File: src/rtl/serial_xfer_ctrl.sv
// -----------------------------------------------------------------------------
// serial_xfer_ctrl
//
// Purpose:
//   Sequences one serial word transfer with a check. A parallel word and an
//   expected pattern are captured when start is seen in IDLE. The word is then
//   shifted out MSB-first on ser_out while ser_in is shifted into a receive
//   register, one bit per SHIFT cycle, for WIDTH cycles. The received word is
//   compared with the expected pattern in CMP, and DONE gives a one-cycle
//   done pulse.
//
// Handshake (start/busy):
//   start is sampled only while busy is low (IDLE). A start seen at a rising
//   edge in IDLE is accepted at that edge and busy rises for the next cycle.
//   While busy is high, start, tx_data and exp_data are ignored and nothing
//   is queued. done pulses for exactly one cycle and busy falls after it.
//   rx_data/match are updated only in CMP and hold until the next CMP.
//
// Ports:
//   clk        in   system clock, rising edge
//   rst_n      in   asynchronous active-low reset
//   start      in   transfer request, sampled in IDLE
//   abort      in   synchronous cancel, effective in SHIFT and CMP
//   tx_data    in   [WIDTH] word to send, captured on accepted start
//   exp_data   in   [WIDTH] expected word, captured on accepted start
//   ser_in     in   serial receive bit, sampled every SHIFT cycle
//   ser_out    out  serial transmit bit (tx MSB during SHIFT, else 0)
//   shift_en   out  high during SHIFT cycles
//   busy       out  high in SHIFT, CMP and DONE
//   done       out  one-cycle pulse in DONE
//   rx_data    out  [WIDTH] last received word
//   match      out  last rx_data == expected word
//   dbg_state  out  [2] current FSM state for observation
// -----------------------------------------------------------------------------
module serial_xfer_ctrl #(
    parameter  int WIDTH = 4,
    localparam int CNT_W = $clog2(WIDTH + 1)
) (
    input  logic             clk,
    input  logic             rst_n,
    input  logic             start,
    input  logic             abort,
    input  logic [WIDTH-1:0] tx_data,
    input  logic [WIDTH-1:0] exp_data,
    input  logic             ser_in,
    output logic             ser_out,
    output logic             shift_en,
    output logic             busy,
    output logic             done,
    output logic [WIDTH-1:0] rx_data,
    output logic             match,
    output logic [1:0]       dbg_state
);

    typedef enum logic [1:0] {
        ST_IDLE  = 2'd0,
        ST_SHIFT = 2'd1,
        ST_CMP   = 2'd2,
        ST_DONE  = 2'd3
    } state_t;

    localparam logic [CNT_W-1:0] LAST_BIT = CNT_W'(WIDTH - 1);

    state_t             state_q, state_d;
    logic [WIDTH-1:0]   tx_q, tx_d;
    logic [WIDTH-1:0]   rx_q, rx_d;
    logic [WIDTH-1:0]   exp_q, exp_d;
    logic [WIDTH-1:0]   rx_data_q, rx_data_d;
    logic               match_q, match_d;
    logic [CNT_W-1:0]   cnt_q, cnt_d;

    always_ff @(posedge clk or negedge rst_n) begin
        if (!rst_n) begin
            state_q   <= ST_IDLE;
            tx_q      <= '0;
            rx_q      <= '0;
            exp_q     <= '0;
            rx_data_q <= '0;
            match_q   <= 1'b0;
            cnt_q     <= '0;
        end else begin
            state_q   <= state_d;
            tx_q      <= tx_d;
            rx_q      <= rx_d;
            exp_q     <= exp_d;
            rx_data_q <= rx_data_d;
            match_q   <= match_d;
            cnt_q     <= cnt_d;
        end
    end

    always_comb begin
        state_d   = state_q;
        tx_d      = tx_q;
        rx_d      = rx_q;
        exp_d     = exp_q;
        rx_data_d = rx_data_q;
        match_d   = match_q;
        cnt_d     = cnt_q;

        case (state_q)
            ST_IDLE: begin
                // start beats abort here because abort is not looked at in IDLE
                if (start) begin
                    tx_d    = tx_data;
                    exp_d   = exp_data;
                    rx_d    = '0;
                    cnt_d   = '0;
                    state_d = ST_SHIFT;
                end
            end
            ST_SHIFT: begin
                if (abort) begin
                    state_d = ST_IDLE;
                end else begin
                    tx_d  = {tx_q[WIDTH-2:0], 1'b0};
                    rx_d  = {rx_q[WIDTH-2:0], ser_in};
                    cnt_d = cnt_q + CNT_W'(1);
                    if (cnt_q == LAST_BIT) begin
                        state_d = ST_CMP;
                    end
                end
            end
            ST_CMP: begin
                // An abort here leaves the previously reported result intact
                if (abort) begin
                    state_d = ST_IDLE;
                end else begin
                    rx_data_d = rx_q;
                    match_d   = (rx_q == exp_q);
                    state_d   = ST_DONE;
                end
            end
            ST_DONE: begin
                state_d = ST_IDLE;
            end
            default: begin
                state_d = ST_IDLE;
            end
        endcase
    end

    // Output decodes depend on registers only, never on inputs
    assign shift_en  = (state_q == ST_SHIFT);
    assign ser_out   = (state_q == ST_SHIFT) ? tx_q[WIDTH-1] : 1'b0;
    assign busy      = (state_q != ST_IDLE);
    assign done      = (state_q == ST_DONE);
    assign rx_data   = rx_data_q;
    assign match     = match_q;
    assign dbg_state = state_q;

endmodule

File: config.mk
export PLATFORM = ihp-sg13g2
export DESIGN_NAME = serial_xfer_ctrl
export DESIGN_NICKNAME = d
export VERILOG_FILES = /design/src/rtl/serial_xfer_ctrl.sv
export SDC_FILE = /design/constraint.sdc
export NUM_CORES = 1
export LEC_CHECK = 0
export CAP_MARGIN = 20
export CORE_AREA = 30 30 102 105
export CTS_CLUSTER_SIZE = 6
export DETAILED_ROUTE_END_ITERATION = 12
export DIE_AREA = 0 0 132 135
export DONT_BUFFER_PORTS = 1
export SLEW_MARGIN = 15
export SYNTH_ARGS = -nofsm -noshare
export SYNTH_HDL_FRONTEND = slang
export SYNTH_SLANG_ARGS = --single-unit
File: constraint.sdc
create_clock -name clk -period 2.3 [get_ports clk]
set_input_delay 0.23 -clock clk [delete_from_list [all_inputs] [get_ports clk]]
set_output_delay 0.23 -clock clk [all_outputs]
set_load 0.01 [all_outputs]
==> results.toml, run 1 <==
[worst_setup_path]
crit_required_ns = 2.07
path_buf_inv = 1
cp-end-kind = "output port"
path_delay_family = "simple AND/OR/NAND/NOR gates"
path_class = "register to output port"
cp_max_fo = 8
cp.arrival_ns = 1.04
cp-startpoint = "dbg_state[0]"
cp_slowest_cell = "dfrbpq_1"
cp_cell_sequence = "nor2b_2 > buf_1 > and2_1"
max_stage_delay_ns = 0.27
r2r_start = "dbg_state[0]"
startpoint_type = "register"

[synth]
synth_simple_gate_area_frac = 0.114
synth_mux_area_frac = 0.193
synth_xor_area_frac = 0.0378
synth.yosys.seq_area_share = 0.561
ys_ff_latch = 22
synth.distinct_cells = 22
avgSynthCellArea_um2 = 22.9
syn_area_um2 = 1920
ys_warn_count = 1
synth_nets = 97
synth_compound_area_frac = 0.0501
synthCells = 84
synth_comb_area_leader = "multiplexers"

[place]
io_buffers = 0
post-place-ws_ns = 1.07
globalplace.congestion = 0.496
dp_hpwl_um = 2540

[layout]
diodes = 0
post-route-util = 0.382
syn2layout_area_growth_pct = 2.27
drive_gt1_frac = 0.132
regArea_um2 = 1080
nFillCells = 318
nNetsFinal = 104
multi_input_area_um2 = 758

[sta]
hold_viol = 0
fmax_mhz = 788
rsz0062_at_grt = "no"
worstMarginPinSlew_ns = 0.260
maxSlewViolCount = 0
fin_tns_setup_ns = 0
setup_violations = 0
holdWs_ns = 0.0808
fin_crit_sh = 0.552
worst_slack_ns = 1.03
finalClockSkew_ns = 0.00778
relSlewSlack = 0.896
post-route-min-period_ns = 1.27
drv_fanout = 0

[clock_network]
cts_tree = "built"
cts_root_buf = "buf_4"
htree_levels = 2
postCtsSetupBuffers = 0
clock_latency_ns = 0.20
cts_resized = 0
ctsHoldBuffers = 0
cts_buffers = 5
cts.clk_slew.worst_paths_ns = 0.05
clock_sink_count = 22
cts_buffer_depth = 2

[grt]
overflow = 0
grt_max_degree = 23
grt_pass1_vias = 690
grt_usage = 0.0272
grt_pass1_wl_um = 5060
antenna_found_initial = 0

[flow_run]
drv_cap = 0

[routing]
wl_um = 3300
drc = 0
viasPerCell = 6.97
vias = 634
drtIter0Drc = 34
drt_pass1_iterations = 4
wl_per_cell_um = 36.2
drtAntennaViolNets = 0

[pwr]
leakage_nw = 207
worst_ir_drop_vdd_mv = 1.79
finalPower_mw = 1.24
power_density_nw_per_um2 = 632

[hold_path]
min_from = "abort"
hp-class = "input port to register"

[die]
row_count = 19
dieArea_um2 = 17800
coreArea_um2 = 5140
tap_cells = 0
die_w_um = 132
initial_utilization = 0.374
ios = 24
die_height_um = 135

[run_status]
outcome = "finished, final reports clean"
==> power by group <==
part           switching, mW  internal (mW)
Sequential            0.0802          0.711
Clock                 0.0856         0.0827
Combinational          0.109          0.171
==> final timing paths <==
check | end | slack (ns) | cells after the start
worst max register to register | cnt_q[1] | 1.07 | 5
min in group asynchronous | dbg_state[1] | 0.13 | 0
worst max-delay path | ser_out | 1.03 | 3
worst min-delay path | dbg_state[1] | 0.08 | 1
max in group asynchronous | rx_data[2] | 2.14 | 0
worst min register to register | tx_q[0] | 0.31 | 1
==> stage by stage <==
step                      cell area, um^2  cells
final                                1960     91
after global routing                 1960     91
after CTS                            1960     91
after detailed placement             1880     84
after global placement               1880     84
after floorplan                      1920     84
==> metal layers <==
layer | routed length [um] | vias to the layer above | track usage
Metal1 | - | 325 | -
Metal2 | 1600 | 303 | 0.0633
Metal3 | 1680 | 6 | 0.0475
Metal4 | 15 | 0 | 0
Metal5 | 0 | - | 0
==> cell families after synthesis <==
group                     count (synthesis)
AOI/OAI and AO/OA                         8
xor gates and xnor gates                  5
buffers and inverters                     7
DFF                                      22
muxes                                    20
and+or+nand+nor                          22
==> area by class of cell <==
cell class | count | share of cell area
Inverter | 4 | 0.0111
Timing Repair Buffer | 3 | 0.0111
Clock inverter | 2 | 0.00555
Clock buffer | 5 | 0.0370
Multi-Input combinational cell | 55 | 0.386
Sequential cell | 22 | 0.549
==> cells in the final DEF, fill, tap and decap left out, drive strengths merged, types with 2 or more instances in the layout <==
cell type / netlist / routed
mux2: 20 / 20
nand2: 2 / 2
dfrbpq: 22 / 22
nand3b: 2 / 2
a21oi: 2 / 2
a221oi: 2 / 2
nand2b: 3 / 3
and2: 7 / 7
nor2: 2 / 2
inv: 4 / 6
a21o: 3 / 3
xor2: 4 / 4
buf: 3 / 8
nand4: 2 / 2
==> cell usage after synthesis <==
library cell	number	area (um^2)
a21oi_1	2	18.1
buf_8	2	47.2
nor4_1	1	10.9
dfrbpq_1	22	1080
xnor2_1	1	14.5
inv_1	4	21.8
xor2_1	4	58.1
mux2_2	4	79.8
nand4_1	2	21.8
buf_4	1	14.5
mux2_1	16	290
and2_1	7	63.5
a221oi_1	2	29.0
nand2_1	2	14.5
nor2b_2	1	12.7
nor2_2	2	21.8
nand3b_1	2	25.4
a22oi_1	1	10.8
nand2b_1	3	27.2
nand3_1	1	9.07
and3_1	1	12.7
a21o_1	3	38.1
==> sequential cells by signal (all words and copies together) (netlist names) <==
| register | flops |
|---|---|
| exp_q | 4 |
| rx_data | 4 |
| rx_q | 4 |
| tx_q | 4 |
| cnt_q | 3 |
| dbg_state | 2 |
| match | 1 |
(Power assumes the default switching activity.)
==> run 2: changes to the inputs <==
--- a/config.mk
+++ b/config.mk
@@ -5,11 +5,12 @@
 export SDC_FILE = /design/constraint.sdc
 export NUM_CORES = 1
 export LEC_CHECK = 0
+export ABC_AREA = 1
 export CAP_MARGIN = 20
-export CORE_AREA = 30 30 102 105
+export CORE_AREA = 30 30 101 104
 export CTS_CLUSTER_SIZE = 6
 export DETAILED_ROUTE_END_ITERATION = 12
-export DIE_AREA = 0 0 132 135
+export DIE_AREA = 0 0 131 134
 export DONT_BUFFER_PORTS = 1
 export SLEW_MARGIN = 15
 export SYNTH_ARGS = -nofsm -noshare
==> constraint.sdc (replaced) <==
create_clock -name clk -period 1.25 [get_ports clk]
set_input_delay 0.125 -clock clk [delete_from_list [all_inputs] [get_ports clk]]
set_output_delay 0.125 -clock clk [all_outputs]
set_load 0.01 [all_outputs]
==> run 2 against run 1 <==
  * Largest power group unchanged
  * Final cell count rose by 25%
  * Combinational power rose by 120%
  * Clock skew decreased by 0.0022 ns
  * Critical path depth up 3
  * Worst setup slack got worse by 0.80 ns
==> results.toml, run 2 <==
[place]
io_buffers = 0
globalplace.congestion = 0.504
dp.cells = 107
dp_hpwl_um = 2650

[grt]
overflow = 0
grt_pass1_vias = 713
antenna_found_initial = 0
grt_pass1_wl_um = 5090
grt_usage = 0.0284
grt_max_degree = 23

[pwr]
leakage_nw = 202
power_density_nw_per_um2 = 1230
combinationalPowerShare = 0.252
power.internal_mw = 1.78
p_sw_uw = 662
seqPwrFrac = 0.620
worst_ir_drop_vdd_mv = 8.35
sw_frac_of_total = 0.271
pwr-share-clk = 0.128

[routing]
wl_um = 3390
dr.max_layer_used = "Metal4"
wl_per_cell_um = 29.7
viasPerCell = 6.15
drc = 0
wl_metal2_um = 1770
drtAntennaViolNets = 0
drtIter0Drc = 24
drt_pass1_iterations = 4
wl_metal3_um = 1610
vias = 701
route.metal4.wl_um = 12

[sta]
rsz0062_at_grt = "no"
drv_fanout = 0
worstMarginPinSlew_ns = 0.307
fmax_mhz = 986
finalClockSkew_ns = 0.00554
relSlewSlack = 0.877
fin_crit_sh = 0.811
setup_violations = 0
maxSlewViolCount = 0
fin_tns_setup_ns = 0
hold_viol = 0
post-route-min-period_ns = 1.01

[worst_setup_path]
r2r_start = "dbg_state[1]"
max_stage_delay_ns = 0.28
cp_max_fo = 7
path_delay_family = "simple AND/OR/NAND/NOR gates"
crit_path_frequent_cell = "nor2_2"
cp-end-kind = "register"
startpoint_type = "register"
path_depth = 6
path_class = "register to register"
cp_cell_sequence = "inv_8 > nand2_2 > nor2_2 > nor2_2 > buf_1 > o21ai_1"
cp-startpoint = "dbg_state[1]"
path_buf_inv = 2
r2r_cells = 6
crit_required_ns = 1.31
cp_slowest_cell = "dfrbpq_1"
cp.arrival_ns = 1.08

[die]
die_w_um = 131
die_height_um = 134
coreArea_um2 = 5070
ios = 24
dieArea_um2 = 17600
tap_cells = 0
initial_utilization = 0.374
row_count = 19

[clock_network]
ctsHoldBuffers = 0
cts_tree = "built"
cts_buffer_depth = 2
htree_levels = 2
cts.clk_slew.worst_paths_ns = 0.05
postCtsSetupBuffers = 0
cts_buffers = 5
clock_sink_count = 22
cts_resized = 0
clock_latency_ns = 0.20
cts_root_buf = "buf_4"

[synth]
syn_area_um2 = 1900
avgSynthCellArea_um2 = 18.2
ys_ff_latch = 22
synth_simple_gate_area_frac = 0.197
synth.yosys.seq_area_share = 0.568
ys_warn_count = 1
synth_area_leader_cell = "dfrbpq_1"
yosys-top-cells-area = "dfrbpq_1 (57%), nand2_1 (8.0%), o21ai_1 (4.8%)"
synth_comb_area_leader = "simple AND/OR/NAND/NOR gates"
synth_xor_area_frac = 0.0383
yosysMostFrequentCell = "dfrbpq_1"
synth_common_cells = "dfrbpq_1 (22), nand2_1 (21), nor2_1 (10), o21ai_1 (10)"
synth.distinct_cells = 20
synthCells = 104
synth_compound_area_frac = 0.0718
synth_mux_area_frac = 0.0804
ys.flop_type = "dfrbpq_1"
synth_top_area_frac = 0.568
synth_nets = 117

[hold_path]
hp-class = "input port to asynchronous set/reset pin"

[run_status]
outcome = "finished, final reports clean"

[layout]
drive_gt1_frac = 0.167
diodes = 0
final_common_cell = "dfrbpq_1"
layout_common_cells = "dfrbpq_1 (22), nand2_1 (21), nor2_1 (10), o21ai_1 (10), inv_1 (7)"
syn2layout_area_growth_pct = 4.69
fin_cells = 114
nNetsFinal = 127

[flow_run]
drv_cap = 0
run 2: changes by cell type in the layout (fill, tap and decap cells not counted), sizes merged, moves of 2 or more:
cell,change
nor2,+11
nand4,-2
nand2,+21
a221oi,-2
a21o,-3
and2,-7
xor2,-2
mux2,-12
inv,+4
o21ai,+10
nand3b,-2
xnor2,+2
a21oi,+3
run 2: layout make-up:
class | instances | area, um^2
clock inverters | 2 | 10.9
clock buffers | 5 | 72.6
fillers | 308 | 3080
flip-flops and latches | 22 | 1080
repair buffers | 4 | 29.0
inverters | 8 | 59.9
multi-input cells | 73 | 735
run 2: per-stage QoR:
stage,utilization,cell area [um^2],setup WS [ns],total power [mW],hold WS [ns]
final,0.392,1980,0.236,2.44,0.0240
after CTS,0.392,1980,0.227,2.46,0.0301
after global placement,0.375,1900,0.257,2.13,0.233
after detailed placement,0.375,1900,0.241,2.15,0.237
after floorplan,-,1900,0.411,2.00,0.222
after global routing,0.392,1980,0.142,2.58,0.0183
run 2: path summary, 6_finish.rpt:
kind | to | slack, ns
worst max-delay path | rx_q[0] | 0.24
min in group clk | tx_q[0] | 0.03
worst min register to register | tx_q[0] | 0.31
worst min-delay path | cnt_q[0] | 0.02
max in group asynchronous | exp_q[3] | 1.20
worst max register to register | rx_q[0] | 0.24
run 2: cell families after synthesis:
group | after synthesis
xor gates and xnor gates | 5
buffers and inverters | 9
muxes | 8
DFF | 22
AOI/OAI and AO/OA | 15
and+or+nand+nor | 45
run 2: power groups by stage:
| stage | sequential (mW) | clock [mW] | combinational, mW |
|---|---|---|---|
| 2_1_floorplan | 1.48 | 0 | 0.516 |
| 5_1_grt | 1.54 | 0.349 | 0.690 |
| 3_3_place_gp | 1.53 | 0 | 0.599 |
| 6_report | 1.51 | 0.311 | 0.616 |
| 3_5_place_dp | 1.54 | 0 | 0.617 |
| 4_1_cts | 1.52 | 0.319 | 0.621 |
run 2: routing by layer:
layer   global-route usage  up-vias
Metal1                   -      375
Metal2              0.0686      322
Metal3              0.0474        4
Metal4                   0        0
Metal5                   0        -
